===== src/rtl/i2s_rx.sv =====
// i2s_rx: standard-I2S capture for the alarm audio path.
// S_CLK, LR_CLK and Sin are oversampled in the CLK domain. Each S_CLK
// rising edge shifts one data bit in. A change of word select marks a word
// boundary. Complete left/right pairs are presented with a one-cycle valid
// strobe. Word boundaries with the wrong bit count raise frame_err.

module i2s_rx #(
  parameter int DATA_W = 16
) (
  input  logic              CLK,
  input  logic              reset,
  input  logic              S_CLK,
  input  logic              LR_CLK,
  input  logic              Sin,
  output logic [DATA_W-1:0] left_data,
  output logic [DATA_W-1:0] right_data,
  output logic              valid,
  output logic              frame_err
);

  // The bit counter has to hold DATA_W+1. That value marks an over-long word.
  localparam int                CNT_W   = $clog2(DATA_W + 2);
  localparam logic [CNT_W-1:0]  CNT_MAX = CNT_W'(DATA_W + 1);
  localparam logic [CNT_W:0]    N_GOOD  = (CNT_W + 1)'(DATA_W);

  typedef enum logic {
    UNSYNCED = 1'b0,
    SYNCED   = 1'b1
  } state_t;

  // Synchronizer stages. LR_CLK and Sin have the same depth as S_CLK's s2,
  // so ws/sd stay aligned with the edge detected on S_CLK.
  logic sck_s1, sck_s2, sck_s3;
  logic ws_s1,  ws_s2;
  logic sd_s1,  sd_s2;

  logic sck_rise;
  logic ws;
  logic sd;

  // Only the low DATA_W-1 bits are kept. The oldest bit in a full-width
  // register would be shifted out before any word could use it.
  logic [DATA_W-2:0] shreg;
  logic [CNT_W-1:0]  bitcnt;
  logic              ws_prev;
  logic              left_ok;

  logic              boundary;
  logic [CNT_W:0]    bit_total;
  logic              word_good;
  logic [DATA_W-1:0] word;

  state_t state_q, state_d;
  logic   synced;

  // Bring the asynchronous link pins into the CLK domain.
  always_ff @(posedge CLK or negedge reset) begin
    if (!reset) begin
      sck_s1 <= 1'b0;
      sck_s2 <= 1'b0;
      sck_s3 <= 1'b0;
      ws_s1  <= 1'b0;
      ws_s2  <= 1'b0;
      sd_s1  <= 1'b0;
      sd_s2  <= 1'b0;
    end else begin
      // NOTE: non-blocking so every stage samples the previous stage's old value.
      sck_s1 <= S_CLK;
      sck_s2 <= sck_s1;
      sck_s3 <= sck_s2;
      ws_s1  <= LR_CLK;
      ws_s2  <= ws_s1;
      sd_s1  <= Sin;
      sd_s2  <= sd_s1;
    end
  end

  assign sck_rise = sck_s2 & ~sck_s3;
  assign ws       = ws_s2;
  assign sd       = sd_s2;

  // A word-select change marks a word boundary. The bit sampled on this edge
  // is the LSB of the word for channel ws_prev.
  assign boundary  = sck_rise && (ws != ws_prev);
  assign bit_total = {1'b0, bitcnt} + (CNT_W + 1)'(1);
  assign word_good = (bit_total == N_GOOD);
  assign word      = {shreg, sd};

  // Alignment state register.
  always_ff @(posedge CLK or negedge reset) begin
    if (!reset) begin
      state_q <= UNSYNCED;
    end else begin
      state_q <= state_d;
    end
  end

  // Leave UNSYNCED on the first boundary. Only reset returns to UNSYNCED.
  always_comb begin
    // NOTE: default assignment first, so no path leaves state_d unassigned (no latch).
    state_d = state_q;
    case (state_q)
      UNSYNCED: if (boundary) state_d = SYNCED;
      SYNCED:   state_d = SYNCED;
      default:  state_d = UNSYNCED;
    endcase
  end

  // State decode used by the datapath.
  always_comb begin
    synced = 1'b0;
    if (state_q == SYNCED) synced = 1'b1;
  end

  // Shift, count and latch words on each S_CLK rise. valid and frame_err
  // are pulses that default low every cycle.
  always_ff @(posedge CLK or negedge reset) begin
    if (!reset) begin
      shreg      <= '0;
      bitcnt     <= '0;
      ws_prev    <= 1'b0;
      left_ok    <= 1'b0;
      left_data  <= '0;
      right_data <= '0;
      valid      <= 1'b0;
      frame_err  <= 1'b0;
    end else begin
      valid     <= 1'b0;
      frame_err <= 1'b0;
      if (sck_rise) begin
        shreg   <= word[DATA_W-2:0];
        ws_prev <= ws;
        if (boundary) begin
          bitcnt <= '0;
          // The first boundary after reset only aligns. The partial word
          // before it is dropped without an error.
          if (synced) begin
            if (word_good) begin
              if (!ws_prev) begin
                left_data <= word;
                left_ok   <= 1'b1;
              end else begin
                // A right word without a good left word updates right_data
                // but does not form a pair.
                right_data <= word;
                valid      <= left_ok;
                left_ok    <= 1'b0;
              end
            end else begin
              frame_err <= 1'b1;
              left_ok   <= 1'b0;
            end
          end
        end else if (bitcnt != CNT_MAX) begin
          bitcnt <= bitcnt + 1'b1;
        end
      end
    end
  end

endmodule


===== config.mk =====
export PLATFORM = asap7
export DESIGN_NAME = i2s_rx
export DESIGN_NICKNAME = d
export VERILOG_FILES = /design/src/rtl/i2s_rx.sv
export SDC_FILE = /design/constraint.sdc
export NUM_CORES = 1
export LEC_CHECK = 0
export BUFFER_PORTS_ARGS = -buffer_cell BUFx2_ASAP7_75t_R
export CORE_MARGIN = 2
export CORE_UTILIZATION = 51
export CORNER = TC
export DETAILED_ROUTE_END_ITERATION = 10
export HOLD_SLACK_MARGIN = 2.0
export PLACE_DENSITY = 0.83
export SKIP_CTS_REPAIR_TIMING = 1
export SYNTH_ARGS = -nofsm -noshare
export SYNTH_HDL_FRONTEND = slang
export SYNTH_SLANG_ARGS = --single-unit
export TNS_END_PERCENT = 50

===== constraint.sdc =====
# times in ps, capacitances in fF
create_clock -name CLK -period 250 [get_ports CLK]
set_input_delay 37.5 -clock CLK [delete_from_list [all_inputs] [get_ports CLK]]
set_output_delay 37.5 -clock CLK [all_outputs]
set_load 2 [all_outputs]

# Word-level counts from Yosys, hierarchy flattened
# Cells that the tools add are included.
dict set report totals {
  regBits 64
  inputBits 5
  output_inout_bits 34
}
dict set report classes {
  addsub 2
  n_eq_ne 3
  n_mux 16
  n_bitwise 4
  reduce_logical 6
}
# op n
set ops {}
lappend ops {{two-way mux 1 bit} 13}
lappend ops {{two-way mux 5 bit} 2}
lappend ops {{AND reduction 5 bit} 2}
lappend ops {{adder 5 x 1 -> 6 bit (second input constant)} 1}
lappend ops {{equality test 6 x 5 -> 1 bit (second input constant)} 1}
lappend ops {{adder 5 x 1 -> 5 bit (second input constant)} 1}
lappend ops {{inequality test 5 bit (second input constant)} 1}
lappend ops {{inverter 1 bit} 3}
lappend ops {{AND reduction 3 bit} 1}
lappend ops {{one-hot mux 1 bit (2 select lines)} 1}
lappend ops {{AND reduction 2 bit} 1}
lappend ops {{nonzero test 2 bit} 1}
lappend ops {{AND 1 bit} 1}
lappend ops {{logical AND 1 bit} 1}
lappend ops {{inequality test 1 bit} 1}

# Depth between registers and ports, before layout
# Gate-level depths: netlist of run 1.
dict set report depth {
  word_depth 6
  mapped_depth 6
}

# Least setup slack after synthesis of run 1
# No wires, ideal clock.
dict set report synth_path {
  kind {flip-flop to flip-flop}
  start {reg bitcnt[2]}
  end {reg left_data[0]}
  arrival_ps 229.0
  required_ps 226.5
  setup_slack_ps -2.6
  stages_incl_launch_ff 6
  synth_period_minus_slack_ps 252.6
  cell_sequence {DFFASRHQNx1 > OR4x1 > NOR2x2 > NAND3x2 > BUFx12f > AOI21x1}
}
dict set report synth_between {
  elab_chain_len 3
}
# item line_no
set synth_lines {}
lappend synth_lines {{start: declaration} 44} ;# logic [CNT_W-1:0] bitcnt;
lappend synth_lines {{start signal: assignment} 155} ;# bitcnt <= bitcnt + 1'b1;
lappend synth_lines {{adder 5 x 1 -> 6 bit} 85} ;# assign bit_total = {1'b0, bitcnt} + (CNT_W + 1)'(1);
lappend synth_lines {{equality test 6 x 5 -> 1 bit} 86} ;# assign word_good = (bit_total == N_GOOD);
lappend synth_lines {{AND reduction 5 bit (no source line)} --}
lappend synth_lines {{end signal: assignment} 140} ;# left_data <= word;
lappend synth_lines {{end: declaration} 15} ;# output logic [DATA_W-1:0] left_data,
# No other way between the ends.
# A chain may end at the register's enable or synchronous reset.

# Worst setup path in the final report of run 1
dict set report layout_path {
  start {reg ws_s2, in the netlist ws}
  end {reg left_data[15]}
}
dict set report layout_between {
  elab_chain_len 3
}
# item line_no
set layout_lines {}
lappend layout_lines {{start: declaration} 34} ;# logic ws_s1, ws_s2;
lappend layout_lines {{start signal: assignment} 72} ;# ws_s2 <= ws_s1;
lappend layout_lines {{inequality test 1 bit} 84} ;# assign boundary = sck_rise && (ws != ws_prev);
lappend layout_lines {{logical AND 1 bit} 84}
lappend layout_lines {{AND reduction 5 bit (no source line)} --}
# No other way between the ends.

==> metrics.txt, run 1 <==
status complete, no violations; row cnt 33; area post-placement between 40 and 50 µm²; period utilisation layout 98.2%; fill count between 400 and 500; starting DRC count in detailed routing 107; worst hold path type input pin to asynchronous set/reset pin; detailed placement HPWL between 500 and 600 µm; nets 392; DR WL/cell ~1.7 µm; CP top delay family simple AND/OR/NAND/NOR gates; I/O Buffers 38; Die Ht approximately 13 µm; Final Setup Violations 0; Max-cap violations 0; CP Buf/Inv Count 1; first-pass GRT wire length 1.23 mm; CP Class register to register; Global Route M2 Usage between 10 and 15%; CP max FO 11; Max Clk Rate a little over 4000 MHz; Critical Path AT between 200 and 300 ps; xor-xnor portion of the synthesized cell area less than 1%; Unique masters post-synth 24; CTS tree done; sequential share of the synthesized area between 50% and 60%; Max stage delay cell, worst path DFFASRHQNx1; Rel. slew slack between 60% and 70%; cell taking the most area after synthesis DFFASRHQNx1; Pwr Density 11000 nW/µm²; Seq. cell area roughly 24 µm²; utilization after layout 65.7%; post-DR vias/cell between 6 and 7; vias in the first global route between 2k and 2.5k; number of buffers created by CTS 9; register bit total from synthesis 64; Layout Cells excl Fill about 460; largest net degree at the start of global routing between 40 and 50; footprint of the multi-input gates 14.4 µm²; final hold vios 0; simple-gate share of the synthesized area 17.1%; R2R Setup Slk between 4 and 5 ps; remaining routing DRC violations 0; Die ar. 172 µm²; gr usage total approximately 5.3%; first-pass iteration count of the detailed router 2; overall power consumption 0.583 mW; Max clock buf depth 2; Worst EP required 293 ps; Ant. Diodes 0; Initial Utilization between 50% and 60%; via count approximately 2.9k; Routed Antenna Nets 0; gr ovfl total 0; Max Slew Vio Count 0; post-synthesis compound-gate area fraction approximately 16%; H-tree Lvls 3; clock transition at the registers of the reported paths ~33 ps; drt total wl approximately 770 µm; Placer Congestion about 0.56; Yosys warnings 1; Sink Count 64; Worst-Skew Late Latency 62 ps; Slew @ Worst Pin between 100 and 150 ps; total leakage power around 39 nW; M3 GRT Util approximately 10%; clk root buf BUFx2; post-synth top area share between 50 and 60%; Area Overhead vs Synth 24.4%; syn avg cell area around 0.16 µm²; RSZ-0062 raised after global routing yes; Worst Skew around 5.3 ps; GR Util M4 1.62%; placed cells ~430; Die W approximately 13 µm; Final Instance Area approximately 53 µm²; startpoint types register; Syn Std Cell Area approximately 42 µm²; largest family of logic cells by synthesized area simple AND/OR/NAND/NOR gates; cell count after synthesis ~260; top cells by area, synth DFFASRHQNx1 57%, AOI21x1 13%, AND4x1 8.4%, INVx1 4.8%, AND3x1 3.3%; Adder-Cell Fraction of Synth Area 0%; share of layout cells above drive strength 1 roughly a quarter; busiest grt layer M2; VDD IR-drop max around 3500 µV; Worst Setup End Kind register; cells along the critical path INVx1, AND2x2, NAND3x1, AOI21x1; crit-path max cell delay approximately 83 ps; final worst path period need roughly 250 ps; I/O pin count 39; Core ar. between 80 and 90 µm²
## sequential cells by signal, summed over array words and instances, names as in the netlist
signal	flops
state_q	1
valid	1
sck_s2	1
frame_err	1
right_data	16
ws_prev	1
shreg	15
ws	1
bitcnt	5
sd_s1	1
sck_s1	1
ws_s1	1
sck_s3	1
left_ok	1
left_data	16
sd	1
## worst min-delay path, delay by kind of cell
family,cells,cell delay (ps)
buffers and inverters,4,80
## routing by layer
metal,vias to the layer above,wire length [µm]
M6,0,0
M1,1073,-
M3,187,390
M7,-,0
M5,0,23
M4,32,75
M2,1603,279
## through the flow
| stage | worst slack, ps | hold WS (ps) | setup TNS, ps |
|---|---|---|---|
| final | 4.59 | 17.8 | 0 |
| after global routing | -1.37 | 15.8 | -4.30 |
| after CTS | 6.23 | -30.4 | 0 |
| after detailed placement | 6.94 | 43.0 | 0 |
| after global placement | 12.7 | 42.9 | 0 |
| after floorplan | -0.551 | 16.3 | -5.51 |
## power breakdown
group | switching [mW] | total [mW] | internal, mW
Clock | 0.110 | 0.221 | 0.111
Combinational | 0.0556 | 0.0940 | 0.0384
Sequential | 0.0279 | 0.268 | 0.240
## logic make-up after synthesis
kind of cell / after synthesis
buf+inv: 64
xor+xnor: 1
simple gates: 70
compound gates: 61
flops: 64
other cells: 1
## final cells by class
cell class	count	area share [%]
Tap cell	66	3.65
Tie cell	64	5.30
Clock inverter	2	0.359
Sequential cell	64	46.0
Timing Repair Buffer	68	10.7
Inverter	47	3.90
Clock buffer	14	2.93
Multi-Input combinational cell	133	27.2
## cells in the mapped netlist, drive strengths merged
library cell / instances
DFFASRHQN: 64
AOI21: 47
INV: 47
AND4: 35
BUF: 17
AND3: 16
AO21: 9
AND2: 4
NOR2: 4
NAND3: 3
OR3: 3
NAND2: 2
OA21: 2
OR4: 2
AND5: 1
AO32: 1
OA211: 1
OAI21: 1
TIEHI: 1
XNOR2: 1
## placed cells by master, fill, tap and decap left out, types with 2 or more instances in the layout
master	count
NOR2x1	3
OR3x1	3
NAND2x1	2
AND2x2	4
TIEHIx1	64
DFFASRHQNx1	64
INVx1	47
BUFx2	60
OA21x2	2
BUFx10	4
BUFx6f	7
AOI21x1	47
AND4x1	35
NAND3x2	2
NAND3x1	2
AO21x1	9
BUFx3	11
AND3x1	16
OR4x1	2
## final timing paths
path,start,endpoint,cells after the start
min reg2reg,ws_s1,ws,1
max reg2reg,ws,left_data[15],4
min in group CLK,LR_CLK,ws_s1,4
min,reset,left_data[3],4
max in group asynchronous,reset,right_data[10],4
max,ws,left_data[15],4
No activity file was read; power rests on OpenSTA's default activity.
==> run 2, diff against run 1 <==
--- a/config.mk
+++ b/config.mk
@@ -9,6 +9,8 @@
 export CORE_MARGIN = 2
 export CORE_UTILIZATION = 51
 export CORNER = TC
+export CTS_BUF_LIST = BUFx4_ASAP7_75t_R BUFx8_ASAP7_75t_R BUFx16f_ASAP7_75t_R
+export CTS_CLUSTER_DIAMETER = 50
 export DETAILED_ROUTE_END_ITERATION = 10
 export HOLD_SLACK_MARGIN = 2.0
 export PLACE_DENSITY = 0.83
==> metrics.txt, run 2 (same netlist as run 1, synthesis figures left out) <==
vias in the first global route 2476 (-0.20%); largest net degree at the start of global routing 46 (unchanged); VDD IR-drop max 4150 µV (+19%); status complete, no violations; via count 2818 (-2.7%); share of layout cells above drive strength 1 23.5% (-0.72 points); Max Slew Vio Count 0 (unchanged); Rel. slew slack 65.8% (-0.62 points); clk root buf BUFx4; Slew @ Worst Pin 109 ps (+1.99 ps); wire length on M2 275 µm (-1.4%); M3 WL 387 µm (-0.77%); I/O Buffers 38 (unchanged); final hold vios 0 (unchanged); Sink Count 64 (unchanged); Worst Skew 3.55 ps (-1.73 ps); R2R Setup Slk 9 ps (+4 ps); Core ar. 80.4 µm² (unchanged); Routed Antenna Nets 0 (unchanged); startpoint types register; remaining routing DRC violations 0 (unchanged); M4 routed WL 70 µm (-6.7%); Area Overhead vs Synth 22.5%; final worst path period need 241 ps (-3.95 ps); nets 387 (-1.3%); number of buffers created by CTS 9 (unchanged); Max clock buf depth 2 (unchanged); detailed placement HPWL 549 µm (unchanged); post-route setup TNS 0 ps (unchanged); Placer Congestion 0.562 (unchanged); H-tree Lvls 3 (unchanged); starting DRC count in detailed routing 80 (-25%); clock transition at the registers of the reported paths 22 ps (-12 ps); drt total wl 754 µm (-1.8%); CP max FO 13 (+2); Ant. Diodes 0 (unchanged); I/O pin count 39 (unchanged); Worst-Skew Late Latency 61 ps (about the same); first-pass iteration count of the detailed router 3 (+1); Critical Path AT 294 ps (+6 ps); fill count 418 (+1.5%); DR WL/cell 1.66 µm (-0.74%); CTS tree done; worst hold path type input pin to register; Die W 13.1 µm (unchanged); Final Setup Violations 0 (unchanged); utilization after layout 64.7% (-1.0 points); Die ar. 172 µm² (unchanged); RSZ-0062 raised after global routing no; Worst EP required 303 ps (+9 ps); Initial Utilization 52.8% (unchanged); first-pass GRT wire length 1.23 mm (unchanged); total leakage power 37.2 nW (-3.4%); Max Clk Rate 4140 MHz (+1.6%); row cnt 33 (unchanged); Worst Setup End Kind register; Pwr Density 10600 nW/µm² (-4.0%); gr usage total 5.32% (+0.020 points); Die Ht 13.1 µm (unchanged); largest registers left_data (16), right_data (16), shreg (15); commonest non-fill, non-tap cells in the layout 64 x DFFASRHQNx1, 64 x TIEHIx1, 48 x BUFx2; Max-cap violations 0 (unchanged); period utilisation layout 96.6% (-1.6 points); post-DR vias/cell 6.22 (-1.6%); gr ovfl total 0 (unchanged); CP Class register to register
## run 2: changes by cell type in the layout (fill, tap and decap cells not counted), sizes merged
cell | previous run | this run
INV | 49 | 53
BUF | 82 | 74
NAND3 | 4 | 3
## run 2: power by group
| group | internal, mW | leakage (nW) | switching [mW] |
|---|---|---|---|
| combinational | 0.0378 | 25.3 | 0.0550 |
| sequential | 0.241 | 10.3 | 0.0277 |
| clock | 0.0799 | 1.63 | 0.110 |
| total | 0.359 | 37.2 | 0.192 |
## run 2: final cells by class
class	instances	area, µm²	area share, %
timing repair buffer	64	5.25	10.1
clock buffer	10	1.02	1.96
multi-input combinational	132	14.2	27.4
sequential	64	24.3	46.7
clock inverter	6	0.423	0.814
inverter	47	2.06	3.96
tap	66	1.92	3.70
tie	64	2.80	5.39
## run 2: stage by stage
step	hold slack, ps	std cells	worst slack (ps)	cell area (µm²)	power, mW
after floorplan	16.3	324	-0.551	45.2	0.336
after global placement	42.9	425	12.7	49.5	0.361
after detailed placement	43.0	425	6.94	49.5	0.364
after CTS	-25.2	441	9.14	51.0	0.549
after global routing	6.43	453	0.0767	51.9	0.570
final	9.77	453	8.53	51.9	0.551
## run 2: final timing paths
check                                from             to  cells after the start
worst min register to register      sd_s1             sd                      1
worst max register to register  bitcnt[2]   left_data[9]                      5
worst min-delay path                  Sin          sd_s1                      3
max in group asynchronous           reset  left_data[11]                      5
worst max-delay path            bitcnt[2]   left_data[9]                      5
min in group asynchronous           reset  right_data[9]                      4
## run 2: per-layer routing
metal | global-route usage [%] | part of all wire (%) | vias up
M5 | 1.50 | 2.8 | 0
M1 | - | - | 1060
M7 | 0 | 0 | -
M3 | 10.3 | 51 | 165
M4 | 2.02 | 9.3 | 28
M2 | 12.3 | 36 | 1565
M6 | 0 | 0 | 0
## run 2: critical path, cell delays in order, from the launching register on
cell and delay (ps):
DFFASRHQNx1 66, OR4x1 51, NOR2x2 28, BUFx3 37, AND4x1 38, AOI21x1 11
==> run 3, diff against run 2 <==
--- a/config.mk
+++ b/config.mk
@@ -6,6 +6,7 @@
 export NUM_CORES = 1
 export LEC_CHECK = 0
 export BUFFER_PORTS_ARGS = -buffer_cell BUFx2_ASAP7_75t_R
+export CORE_ASPECT_RATIO = 0.8
 export CORE_MARGIN = 2
 export CORE_UTILIZATION = 51
 export CORNER = TC
@@ -15,6 +16,7 @@
 export HOLD_SLACK_MARGIN = 2.0
 export PLACE_DENSITY = 0.83
 export SKIP_CTS_REPAIR_TIMING = 1
+export SLEW_MARGIN = 20
 export SYNTH_ARGS = -nofsm -noshare
 export SYNTH_HDL_FRONTEND = slang
 export SYNTH_SLANG_ARGS = --single-unit
==> metrics.txt, run 3 (same netlist as run 1, synthesis figures left out) <==
status complete, no violations; total leakage power 36.8 nW (-1.2%); area post-placement 49.6 µm² (about the same); Routed Antenna Nets 0 (unchanged); Worst EP required 304 ps (about the same); Sink Count 64 (unchanged); startpoint types register; clock transition at the registers of the reported paths 20 ps (about the same); gr usage total 5.82% (+0.50 points); Max Slew Vio Count 0 (unchanged); Clk network pwr share 34.4% (about the same); fill count 419 (+0.24%); period utilisation layout 97.3% (+0.67 points); Area Overhead vs Synth 21.5%; CP Class register to register; Placer Congestion 0.571 (+1.7%); H-tree Lvls 3 (unchanged); post-DR vias/cell 6.40 (+2.8%); R2R Setup Slk 7 ps (-2 ps); utilization after layout 65.2% (+0.51 points); Fin Hold WS 5.70 ps (-4.06 ps); Rel. slew slack 63.3% (-2.5 points); Worst Setup End Kind register; CTS tree done; Final Setup Violations 0 (unchanged); RSZ-0062 raised after global routing no; I/O pin count 39 (unchanged); worst hold path type input pin to asynchronous set/reset pin; detailed placement HPWL 575 µm (+4.8%); Die Ht 12.2 µm (-7.3%); Max clock buf depth 2 (unchanged); I/O Buffers 38 (unchanged); Pint 0.359 mW (+0.21%); Slew @ Worst Pin 117 ps (+7.97 ps); number of buffers created by CTS 9 (unchanged); remaining routing DRC violations 0 (unchanged); commonest non-fill, non-tap cells in the layout 64 x DFFASRHQNx1, 64 x TIEHIx1, 47 x INVx1, 47 x AOI21x1, 45 x BUFx2; Net Switching 0.194 mW (+1.2%); Die ar. 173 µm² (+0.26%); Pwr Density 10800 nW/µm² (+1.4%); Final Instance Area 51.5 µm² (-0.81%); Initial Utilization 53.6% (+0.86 points); row cnt 29 (-12%); vias in the first global route 2569 (+3.8%); largest net degree at the start of global routing 26 (-43%); M3 WL 389 µm (+0.52%); sequential power share 48.5% (-0.3 points); final hold vios 0 (unchanged); highest routed layer M5; Worst-Skew Late Latency 61 ps (about the same); Ant. Diodes 0 (unchanged); Critical Path AT 297 ps (+3 ps); gr ovfl total 0 (unchanged); Sw Ratio 35.1% (+0.21 points); Worst Skew 4.15 ps (+0.592 ps); Die W 14.2 µm (+8.2%); Core ar. 79.1 µm² (-1.6%); VDD IR-drop max 3710 µV (-11%); via count 2834 (+0.57%); M4 routed WL 98 µm (+40%); DR WL/cell 1.74 µm (+4.8%); clk root buf BUFx4; drt total wl 773 µm (+2.5%); CP max FO 14 (+1); wire length on M2 273 µm (-0.73%); largest registers left_data (16), right_data (16), shreg (15); first-pass iteration count of the detailed router 4 (+1); first-pass GRT wire length 1.32 mm (+6.7%); final worst path period need 243 ps (+1.68 ps); combinational power share 17.1% (+0.2 points); starting DRC count in detailed routing 54 (-33%); Max Clk Rate 4110 MHz (-0.69%); Max-cap violations 0 (unchanged); nets 385 (-0.52%); share of layout cells above drive strength 1 23.1% (-0.40 points)
run 3: changes by cell type in the layout (fill, tap and decap cells not counted):
cell,previous run,this run
INVx5,1,0
INVx2,4,3
INVx3,0,1
BUFx2,48,45
BUFx6f,6,5
BUFx3,10,12
INVx4,1,2
run 3: stage by stage:
step / worst slack (ps) / cells / power (mW) / setup TNS (ps)
floorplan: -0.551 / 324 / 0.336 / -5.51
global route: 0.680 / 443 / 0.574 / 0
global placement: 15.7 / 420 / 0.365 / 0
CTS: 8.57 / 436 / 0.553 / 0
detailed placement: 15.6 / 420 / 0.367 / 0
finish: 6.85 / 443 / 0.554 / 0
run 3: area by class of cell:
cell class / count / area (µm²) / share of cell area, %
Clock buffer: 10 / 1.02 / 1.98
Clock inverter: 6 / 0.423 / 0.821
Multi-Input combinational cell: 132 / 14.2 / 27.6
Sequential cell: 64 / 24.3 / 47.1
Tie cell: 64 / 2.80 / 5.43
Timing Repair Buffer: 62 / 5.06 / 9.82
Tap cell: 58 / 1.69 / 3.28
Inverter: 47 / 2.06 / 3.99
run 3: power groups by stage:
| stage | Clock (mW) | Sequential (mW) | Combinational, mW |
|---|---|---|---|
| after CTS | 0.193 | 0.268 | 0.0924 |
| after global placement | 0 | 0.274 | 0.0905 |
| after detailed placement | 0 | 0.274 | 0.0925 |
| final | 0.191 | 0.269 | 0.0949 |
| after floorplan | 0 | 0.275 | 0.0609 |
| after global routing | 0.204 | 0.270 | 0.100 |
run 3: worst paths after layout:
| check | from | endpoint | depth (start not counted) |
|---|---|---|---|
| worst max-delay path | bitcnt[1] | left_data[9] | 5 |
| worst min-delay path | reset | left_data[7] | 2 |
| worst max register to register | bitcnt[1] | left_data[9] | 5 |
| worst min register to register | sd_s1 | sd | 1 |
| max in group asynchronous | reset | shreg[4] | 3 |
| min in group CLK | Sin | sd_s1 | 3 |
run 3: worst max-delay path, cell delays in order, from the launching register on:
cell and delay, ps:
DFFASRHQNx1 66, OR4x1 50, NOR2x2 29, BUFx3 37
AND4x1 38, AOI21x1 11
run 3: routing by layer:
| layer | track usage [%] | vias to the layer above |
|---|---|---|
| M7 | 0 | - |
| M6 | 0 | 0 |
| M5 | 1.12 | 0 |
| M4 | 2.83 | 27 |
| M3 | 11.4 | 182 |
| M2 | 13.1 | 1569 |
| M1 | - | 1056 |
